## src/rtl/tt_pkg.sv

```systemverilog
// Shared definitions for the truth-table capture sequencer: FSM state type,
// MISR polynomial/seed constants and the single-step MISR update function.
package tt_pkg;

  typedef enum logic [1:0] {
    IDLE   = 2'd0,
    APPLY  = 2'd1,
    SAMPLE = 2'd2,
    DONE   = 2'd3
  } state_t;

  localparam logic [15:0] MISR_POLY = 16'h002D;
  localparam logic [15:0] MISR_SEED = 16'hFFFF;

  // One MISR step: shift left, fold the polynomial back in on a carry-out,
  // then absorb the (already zero-extended) data word.
  function automatic logic [15:0] misr_step(input logic [15:0] cur,
                                            input logic [15:0] d);
    return {cur[14:0], 1'b0} ^ (cur[15] ? MISR_POLY : 16'h0000) ^ d;
  endfunction

endpackage

```

## src/rtl/tt_misr.sv

```systemverilog
// 16-bit MISR compacting the sampled outputs of each sweep; a seed strobe
// reloads the start value, en advances one step.
module tt_misr
  import tt_pkg::*;
#(
  parameter int W = 6
) (
  input  logic         clk,
  input  logic         rst_n,
  input  logic         seed,
  input  logic         en,
  input  logic [W-1:0] d,
  output logic [15:0]  sig
);

  always_ff @(posedge clk) begin
    if (!rst_n) begin
      sig <= MISR_SEED;
    end else if (seed) begin
      sig <= MISR_SEED;
    end else if (en) begin
      sig <= misr_step(sig, 16'(d));
    end
  end

endmodule

```

## src/rtl/tt_capture_seq.sv

```systemverilog
// Exhaustive truth-table capture: walks x through every input code, waits
// SETTLE cycles, samples f into tt. Optional MISR signature with TT_MISR_EN.
module tt_capture_seq
  import tt_pkg::*;
#(
  parameter int SETTLE = 1,
  parameter int NI     = 3,
  parameter int NO     = 6
) (
  input  logic                     clk,
  input  logic                     rst_n,
  input  logic                     start,
  output logic                     busy,
  output logic                     done,
  output logic [NI-1:0]            x,
  input  logic [NO-1:0]            f,
  output logic [(1<<NI)*NO-1:0]    tt
`ifdef TT_MISR_EN
  ,
  output logic [15:0]              sig
`endif
);

  // With SETTLE=0 there is nothing to wait for, so APPLY is skipped entirely
  // and every code costs exactly one SAMPLE cycle.
  localparam state_t     FIRST    = (SETTLE == 0) ? SAMPLE : APPLY;
  localparam logic [3:0] CNT_LAST = (SETTLE == 0) ? 4'd0 : 4'(SETTLE - 1);

  state_t          state;
  logic [NI-1:0]   idx;
  logic [3:0]      cnt;

  // NOTE: state is updated only with non-blocking assignments so every flop
  // sees the pre-edge values of its peers, independent of statement order.
  always_ff @(posedge clk) begin
    if (!rst_n) begin
      state <= IDLE;
      idx   <= '0;
      cnt   <= '0;
      tt    <= '0;
    end else begin
      case (state)
        IDLE: begin
          if (start) begin
            tt    <= '0;
            idx   <= '0;
            cnt   <= '0;
            state <= FIRST;
          end
        end
        APPLY: begin
          if (cnt == CNT_LAST) begin
            cnt   <= '0;
            state <= SAMPLE;
          end else begin
            cnt <= cnt + 4'd1;
          end
        end
        SAMPLE: begin
          tt[int'(idx)*NO +: NO] <= f;
          if (idx == {NI{1'b1}}) begin
            state <= DONE;
          end else begin
            idx   <= idx + 1'b1;
            state <= FIRST;
          end
        end
        DONE:    state <= IDLE;
        default: state <= IDLE;
      endcase
    end
  end

  assign busy = (state == APPLY) || (state == SAMPLE);
  assign done = (state == DONE);
  assign x    = busy ? idx : '0;

`ifdef TT_MISR_EN
  logic misr_seed;
  logic misr_en;

  assign misr_seed = (state == IDLE) && start;
  assign misr_en   = (state == SAMPLE);

  tt_misr #(.W(NO)) u_misr (
    .clk   (clk),
    .rst_n (rst_n),
    .seed  (misr_seed),
    .en    (misr_en),
    .d     (f),
    .sig   (sig)
  );
`endif

endmodule

```

## config.mk

```make
export PLATFORM = ihp-sg13g2
export DESIGN_NAME = tt_capture_seq
export DESIGN_NICKNAME = d
export VERILOG_FILES = /design/src/rtl/tt_pkg.sv /design/src/rtl/tt_misr.sv /design/src/rtl/tt_capture_seq.sv
export SDC_FILE = /design/constraint.sdc
export NUM_CORES = 1
export LEC_CHECK = 0
export BUFFER_PORTS_ARGS = -buffer_cell sg13g2_buf_2
export CAP_MARGIN = 40
export CELL_PAD_IN_SITES_DETAIL_PLACEMENT = 2
export CELL_PAD_IN_SITES_GLOBAL_PLACEMENT = 2
export CORE_ASPECT_RATIO = 0.75
export CORE_MARGIN = 25
export CORE_UTILIZATION = 39
export DETAILED_ROUTE_END_ITERATION = 8
export PLACE_DENSITY_LB_ADDON = 0.1
export SYNTH_ARGS = -nofsm -noshare
export SYNTH_HDL_FRONTEND = slang
export SYNTH_SLANG_ARGS = --single-unit
```

## constraint.sdc

```tcl
create_clock -name clk -period 1.5 [get_ports clk]
set_input_delay 0.3 -clock clk [delete_from_list [all_inputs] [get_ports clk]]
set_output_delay 0.3 -clock clk [all_outputs]
set_load 0.03 [all_outputs]
```

==> results of run 1 <==
## tightest hold or removal path, delay by kind of cell
kind | cells | cell delay (ps)
simple gates | 1 | 30
compound gates | 1 | 50
buf+inv | 1 | 100
## per-stage QoR
step	instances	total power [W]	instance area, sq um	hold slack, ps	utilization, %
final	432	0.00349	6260	180	51.7
after global routing	432	0.00362	6260	163	51.7
after CTS	432	0.00352	6260	168	51.7
after detailed placement	407	0.00222	5820	283	48.1
after global placement	407	0.00222	5820	278	48.1
after floorplan	338	0.00217	5270	298	-
## layer usage
metal   up-vias  wire length (microns)
Metal1     1232                      -
Metal2     1067                   6610
Metal3       27                   5510
Metal4        0                    129
Metal5        -                      0
## cells in the final DEF (no fill, tap or decap)
cell and count:
o21ai_1 32, a21oi_1 12, nor2b_2 1, dfrbpq_1 56, buf_4 1, a21o_1 24
nor2b_1 9, buf_8 16, and3_1 3, and2_1 10, nand2_1 25, tiehi 57
buf_1 17, a21oi_2 1, or2_1 1, nor3_1 7, nor4_2 1, nand3_1 19
inv_1 34, nor2_1 19, dfrbpq_2 1, nand4_1 4, nand2b_1 11, buf_2 63
a22oi_1 3, mux2_1 2, nor4_1 1, nand2b_2 1, a221oi_1 1
## kinds of logic (layout without fill, tap and decap cells)
kind of cell    count (synthesis)  after routing  synth area share (%)
compound gates                 73             73                  15.7
buf+inv                        37            131                  5.82
flops                          57             57                  57.4
mux                             2              2                 0.746
other cells                     1             57                 0.149
simple gates                  112            112                  20.1
## final timing paths
kind                    endpoint             startpoint
max                         x[2]  state[0]$_SDFFE_PN0P_
min reg2reg  tt[28]$_SDFFE_PN0P_    tt[28]$_SDFFE_PN0P_
min          idx[0]$_SDFFE_PN0P_                  rst_n
max reg2reg  tt[22]$_SDFFE_PN0P_  state[1]$_SDFFE_PN0P_
## report_power, final
group          internal, W  switching, W  total, W
clock network     0.000816      0.000471   0.00129
registers          0.00207    0.00000640   0.00207
logic            0.0000331     0.0000993  0.000132
## sequential cells by signal, summed over array words and instances (netlist names)
signal and count:
idx 3, tt 48, state 2, cnt 4
## area by class of cell
class,count,area share (%)
inverter,27,2.35
clock inverter,7,0.609
multi-input combinational,187,28.4
clock buffer,17,6.26
sequential,57,44.6
timing repair buffer,80,11.1
tie,57,6.61
## timing repair
item,CTS,global route
endpoints found under the setup margin,2,3
setup buffers,1,0
resized for setup,0,1
==> impl_metrics.env, run 1 <==
export IMPL_use_metal4_pct=0
export IMPL_antenna_found_initial=0
export IMPL_tritoncts="built"
export IMPL_cts_made_buffers=17
export IMPL_grt_pass1_wl_microns=19000
export IMPL_drt_first_iter_violations=122
export IMPL_num_fill_cells=782
export IMPL_crit_path_start_kind="flop"
export IMPL_cp_depth=4
export IMPL_max_clock_freq_mhz=736
export IMPL_die_h_microns=147
export IMPL_fin_worst_skew_ps=3.40
export IMPL_syn_cell_area_sq_mm=0.00486
export IMPL_min_period_ps=1360
export IMPL_status="finished with violations"
export IMPL_hold_path_depth=3
export IMPL_drt_wl_total_microns=12200
export IMPL_ys_warn_count=1
export IMPL_wl_per_cell_microns=28.4
export IMPL_timing_final_ws_setup_ps=141
export IMPL_rsz0062_at_grt="false"
export IMPL_ff2ff_path_depth=6
export IMPL_cpMaxStageDelayCell="dfrbpq_2"
export IMPL_crit_buf_inv=1
export IMPL_cpLargestDelayFamily="simple AND/OR/NAND/NOR gates"
export IMPL_post_route_drc_count=0
export IMPL_synth_area_per_cell_sq_um=17.2
export IMPL_fin_setup_tns_ps=0
export IMPL_worstMarginPinSlew_ps=344
export IMPL_synth_area_leaders="dfrbpq_1 (57%), a21o_1 (6.3%), o21ai_1 (6.0%), nand2_1 (3.7%), nand3_1 (3.5%)"
export IMPL_synth_cell_types=28
export IMPL_clock_latency_ps=330
export IMPL_use_metal3_pct=11.0
export IMPL_core_area_sq_mm=0.0121
export IMPL_synth_most_common_cell="dfrbpq_1"
export IMPL_first_pass_iters=4
export IMPL_synth_main_ff_cell="dfrbpq_1"
export IMPL_ios=62
export IMPL_numClockSinks=57
export IMPL_drive_gt1_share_pct=19.7
export IMPL_cp_max_fo=8
export IMPL_root_buffer="buf_4"
export IMPL_hold_viol_final=0
export IMPL_std_cell_rows=25
export IMPL_holdBufCountCts=0
export IMPL_drv_fanout=1
export IMPL_die_w_microns=179
export IMPL_ir_drop_mv=4.39
export IMPL_period_share_pct=90.6
export IMPL_nets=436
export IMPL_syn_inst=282
export IMPL_busiest_layer="Metal2"
export IMPL_place_ws_ps=170
export IMPL_hpwlAfterDp_microns=9600
export IMPL_start_util_pct=40.1
export IMPL_num_vias=2326
export IMPL_synthTopCellsByCount="dfrbpq_1 (57), o21ai_1 (32), inv_1 (27), nand2_1 (25), a21o_1 (24)"
export IMPL_critical_path_class="flop to output pin"
export IMPL_setup_viol=0
export IMPL_taps=0
export IMPL_path_clk_slew_ps=30
export IMPL_die_area_sq_mm=0.0262
export IMPL_synth_sequential_area_ratio_pct=57.4
export IMPL_gp_congestion=0.497
export IMPL_regArea_sq_mm=0.00279
export IMPL_cp_slowest_stage_delay_ps=220
export IMPL_synth_top_area_share_pct=57.4
export IMPL_cts_buffer_depth=2
export IMPL_multi_input_area_sq_mm=0.00178
export IMPL_rrSetupSlack_ps=230
export IMPL_maxCapViolations=0
export IMPL_viasPerCell=5.38
export IMPL_area_growth_pct=28.7
export IMPL_antenna_left=0
export IMPL_p_leak_nw=385
export IMPL_port_buffers=61
export IMPL_end_kind="output pin"
export IMPL_grt_use_metal2_pct=16.1
export IMPL_relSlewSlack_pct=86.3
export IMPL_required_ps=1200
export IMPL_grt_max_degree=17
export IMPL_crit_chain="nand2b_2 > nand2_1 > and2_1 > buf_2"
export IMPL_slew_viol_final=0
export IMPL_hp_class="primary input to flop"
export IMPL_grt_pass1_vias=2661
export IMPL_critPathArrivalTime_ps=1060
export IMPL_yosys_area_top_type="dfrbpq_1"
export IMPL_antenna_cells_inserted=0
export IMPL_h_tree_depth=4
export IMPL_powerDensity_mw_per_mm2=558
export IMPL_grt_overflow=0
export IMPL_violations="fanout limit"
export IMPL_yosys_register_bits=57
export IMPL_grt_use_total_pct=6.65
Note: power is estimated with default switching activity, not from simulation.
==> run 2, diff against run 1 <==
Settings changed: GPL_TIMING_DRIVEN from default to 0.
==> impl_metrics.env, run 2 (synthesis results as in run 1) <==
export IMPL_status="finished with violations"
export IMPL_violations="fanout limit"
export IMPL_viasPerCell=5.35
export IMPL_min_period_ps=1400
export IMPL_post_route_drc_count=0
export IMPL_relSlewSlack_pct=83.1
export IMPL_largest_register="tt"
export IMPL_powerDensity_mw_per_mm2=548
export IMPL_reg_top3="tt x48, cnt x4, idx x3"
export IMPL_cpMaxStageDelayCell="dfrbpq_1"
export IMPL_antenna_found_initial=0
export IMPL_dp_cells=409
export IMPL_grt_pass1_wl_microns=19100
export IMPL_ir_drop_mv=9.05
export IMPL_critPathArrivalTime_ps=1100
export IMPL_maxCapViolations=0
export IMPL_final_common_cell="buf_2"
export IMPL_numClockSinks=57
export IMPL_port_buffers=61
export IMPL_path_clk_slew_ps=30
export IMPL_period_share_pct=93.7
export IMPL_drive_gt1_share_pct=22.5
export IMPL_first_pass_iters=4
export IMPL_max_clock_freq_mhz=712
export IMPL_die_h_microns=147
export IMPL_power_w=0.00351
export IMPL_cp_slowest_stage_delay_ps=210
export IMPL_cts_buffer_depth=2
export IMPL_slew_viol_final=0
export IMPL_wl_per_cell_microns=28.7
export IMPL_hold_viol_final=0
export IMPL_start_util_pct=40.1
export IMPL_setup_viol=0
export IMPL_end_kind="output pin"
export IMPL_nets=439
export IMPL_p_leak_nw=383
export IMPL_antenna_cells_inserted=0
export IMPL_drt_wl_total_microns=12500
export IMPL_fin_setup_tns_ps=0
export IMPL_required_ps=1200
export IMPL_core_area_sq_mm=0.0121
export IMPL_worstMarginPinSlew_ps=425
export IMPL_root_buffer="buf_4"
export IMPL_crit_path_start_kind="flop"
export IMPL_fin_worst_skew_ps=3.14
export IMPL_area_growth_pct=31.6
export IMPL_gp_congestion=0.496
export IMPL_drv_fanout=1
export IMPL_std_cell_rows=25
export IMPL_taps=0
export IMPL_crit_chain="buf_4 > buf_1 > and2_1 > buf_2"
export IMPL_tritoncts="built"
export IMPL_hpwlAfterDp_microns=9530
export IMPL_num_vias=2327
export IMPL_largest_reg_flops=48
export IMPL_die_w_microns=179
export IMPL_h_tree_depth=4
export IMPL_fin_cells=435
export IMPL_die_area_sq_mm=0.0262
export IMPL_antenna_left=0
export IMPL_clock_latency_ps=330
export IMPL_drt_first_iter_violations=105
export IMPL_grt_use_total_pct=6.76
export IMPL_final_cell_mix="buf_2 (62), tiehi (57), dfrbpq_1 (55), inv_1 (34), o21ai_1 (32)"
export IMPL_grt_max_degree=17
export IMPL_grt_overflow=0
export IMPL_hp_class="primary input to flop"
export IMPL_ios=62
export IMPL_critical_path_class="flop to output pin"
export IMPL_rsz0062_at_grt="false"
export IMPL_cts_made_buffers=17
export IMPL_grt_pass1_vias=2664
export IMPL_cp_max_fo=8
## run 2: cell count changes in the layout (fill, tap and decap cells not counted), sizes merged
cell  change
buf       +3
## run 2: final timing paths
path | from | cells after the start | end | slack (ps)
hold / removal | f[1] | 3 | tt[13]$_SDFFE_PN0P_ | 190
setup reg to reg | state[1]$_SDFFE_PN0P_ | 7 | tt[31]$_SDFFE_PN0P_ | 160
setup / recovery | idx[1]$_SDFFE_PN0P_ | 4 | x[1] | 100
hold reg to reg | tt[41]$_SDFFE_PN0P_ | 2 | tt[41]$_SDFFE_PN0P_ | 290
## run 2: critical path, delay by kind of cell (launching register included)
family / cells / cell delay, ps
simple gates: 1 / 140
buf+inv: 3 / 420
flops: 1 / 210
## run 2: layout make-up
class                   count  area [sq um]
multi-input cells         187          1790
repair buffers             73           671
clock buffers              17           392
flip-flops and latches     57          2800
clock inverters             7          38.1
tie cells                  57           414
inverters                  27           147
fillers                   763          5710
plain buffers              10           151
## run 2: metrics by stage
step           setup slack, ps  util (%)  hold WS, ps  instance area (sq um)
4_1_cts                  0.872      52.5          177                   6360
6_report                  95.1      52.8          187                   6400
2_1_floorplan              393         -          298                   5270
5_1_grt                   4.81      52.8          182                   6400
3_5_place_dp              3.55      48.7          282                   5890
3_3_place_gp               172      48.1          278                   5820
## run 2: where the power goes
part           switching, W  internal [W]
clock network      0.000474      0.000816
registers        0.00000510       0.00207
logic              0.000104     0.0000410
## run 2: layer usage
layer   GRT usage (%)  part of all wire, %  wire, microns
Metal4              0                 0.46             58
Metal2           16.9                   55           6900
Metal5              0                    0              0
Metal3           10.8                   44           5530
## run 2: repair_timing
action / in CTS / in global routing
cloned: 0 / 0
setup buffers: 2 / 0
gates resized for setup: 7 / 7
hold buffers: 0 / 0
endpoints found under the setup margin: 6 / 3
==> run 3, diff against run 2 <==
Settings changed: CORE_ASPECT_RATIO 0.75 to default, PLACE_DENSITY from default to 0.84, PLACE_DENSITY_LB_ADDON 0.1 to default.
==> impl_metrics.env, run 3 (synthesis results as in run 1) <==
export IMPL_wl_per_cell_microns=27.6
export IMPL_cp_depth=6
export IMPL_taps=0
export IMPL_setup_viol=0
export IMPL_drt_first_iter_violations=138
export IMPL_cp_slowest_stage_delay_ps=200
export IMPL_die_h_microns=162
export IMPL_gp_congestion=0.498
export IMPL_antenna_cells_inserted=0
export IMPL_required_ps=1200
export IMPL_grt_overflow=0
export IMPL_path_clk_slew_ps=30
export IMPL_wl_metal2_microns=7060
export IMPL_regArea_sq_mm=0.00280
export IMPL_ios=62
export IMPL_multi_input_area_sq_mm=0.00178
export IMPL_ff2ff_path_depth=5
export IMPL_critical_path_class="flop to output pin"
export IMPL_num_fill_cells=782
export IMPL_setup_worst_path_end="x[0]"
export IMPL_cp_startpoint="state[0]$_SDFFE_PN0P_"
export IMPL_drt_wl_total_microns=12000
export IMPL_hold_path_depth=3
export IMPL_antenna_left=0
export IMPL_drive_gt1_share_pct=22.0
export IMPL_holdBufCountCts=0
export IMPL_max_clock_freq_mhz=711
export IMPL_nets=440
export IMPL_maxCapViolations=0
export IMPL_antenna_found_initial=0
export IMPL_period_share_pct=93.8
export IMPL_hpwlAfterDp_microns=9420
export IMPL_post_route_drc_count=0
export IMPL_grt_pass1_wl_microns=18500
export IMPL_worstMarginPinSlew_ps=426
export IMPL_cpMaxStageDelayCell="dfrbpq_2"
export IMPL_relSlewSlack_pct=83.0
export IMPL_drv_fanout=1
export IMPL_grt_pass1_vias=2509
export IMPL_h_tree_depth=4
export IMPL_core_area_sq_mm=0.0122
export IMPL_die_w_microns=162
export IMPL_reg_top3="tt x48, cnt x4, idx x3"
export IMPL_r2r_start="idx[1]$_SDFFE_PN0P_"
export IMPL_viasPerCell=5.29
export IMPL_start_util_pct=40.0
export IMPL_cpLargestDelayFamily="buffers and inverters"
export IMPL_place_ws_ps=31.1
export IMPL_crit_path_frequent_cell="buf_4"
export IMPL_whs_ps=191
export IMPL_hold_viol_final=0
export IMPL_status="finished with violations"
export IMPL_crit_chain="buf_4 > buf_4 > nand2b_1 > nand2_2 > and2_1 > buf_2"
export IMPL_root_buffer="buf_4"
export IMPL_final_cell_mix="buf_2 (61), tiehi (57), dfrbpq_1 (55), inv_1 (34), o21ai_1 (32)"
export IMPL_tritoncts="built"
export IMPL_area_growth_pct=31.4
export IMPL_crit_path_start_kind="flop"
export IMPL_clock_latency_ps=330
export IMPL_rrSetupSlack_ps=160
export IMPL_critPathArrivalTime_ps=1110
export IMPL_grt_use_total_pct=6.58
export IMPL_first_pass_iters=4
export IMPL_fin_worst_skew_ps=4.55
export IMPL_numClockSinks=57
export IMPL_std_cell_rows=29
export IMPL_port_buffers=61
export IMPL_dr_wl_metal3_microns=4890
export IMPL_min_period_ps=1410
export IMPL_r2r_end="tt[43]$_SDFFE_PN0P_"
export IMPL_powerDensity_mw_per_mm2=548
export IMPL_violations="fanout limit"
export IMPL_final_common_cell="buf_2"
export IMPL_p_leak_nw=384
export IMPL_timing_final_ws_setup_ps=93.1
export IMPL_largest_reg_flops=48
export IMPL_route_metal4_wl_microns=79
export IMPL_cts_buffer_depth=2
export IMPL_num_vias=2305
export IMPL_crit_buf_inv=3
export IMPL_largest_register="tt"
export IMPL_hp_class="primary input to flop"
export IMPL_cts_made_buffers=17
export IMPL_grt_max_degree=17
export IMPL_slew_viol_final=0
export IMPL_ir_drop_mv=5.69
export IMPL_end_kind="output pin"
export IMPL_die_area_sq_mm=0.0261
export IMPL_cp_max_fo=8
run 3: final cells by class:
cell class              count  area share (%)
inverters                  27            2.30
flip-flops and latches     57            43.8
repair buffers             74            10.7
clock buffers              17            6.13
tie cells                  57            6.48
clock inverters             7           0.596
plain buffers              10            2.13
multi-input cells         187            27.9
run 3: worst min path at each step:
stage,startpoint,slack [ps],to
6_report,f[1],190,tt[13]$_SDFFE_PN0P_
5_1_grt,f[0],170,tt[12]$_SDFFE_PN0P_
4_1_cts,f[0],180,tt[12]$_SDFFE_PN0P_
3_5_place_dp,tt[29]$_SDFFE_PN0P_,280,tt[29]$_SDFFE_PN0P_
3_3_place_gp,tt[29]$_SDFFE_PN0P_,280,tt[29]$_SDFFE_PN0P_
2_1_floorplan,cnt[2]$_SDFFE_PN0P_,300,cnt[2]$_SDFFE_PN0P_
run 3: power breakdown:
group / switching (W) / internal [W] / total [W]
Sequential: 0.00000411 / 0.00207 / 0.00207
Clock: 0.000473 / 0.000816 / 0.00129
Combinational: 0.000103 / 0.0000410 / 0.000144
Total: 0.000580 / 0.00292 / 0.00350
run 3: repair_timing:
item                       in CTS  in global routing
resized for setup               5                  7
setup endpoints to repair       4                  3
hold endpoints to repair        0                  0
setup buffers                   2                  1
run 3: metrics by stage:
step,power (W),instance area (sq um),setup TNS (ps),utilization [%],std cells
floorplan,0.00217,5270,0,-,338
global placement,0.00222,5820,0,47.9,399
detailed placement,0.00223,5890,0,48.5,409
CTS,0.00353,6350,0,52.3,435
global route,0.00363,6390,-1.66,52.6,436
finish,0.00350,6390,0,52.6,436
run 3: routing by layer:
metal / vias to the layer above / track usage (%) / part of all wire (%)
Metal3: 22 / 9.58 / 41
Metal1: 1251 / - / -
Metal2: 1032 / 17.7 / 59
Metal5: - / 0 / 0
Metal4: 0 / 0 / 0.66
run 3: worst reg2reg max path: stages, from the launching register on:
cell and delay (ps):
dfrbpq_1 220, buf_4 120, buf_1 180, nand2_1 130, nor3_1 360, a21o_1 210
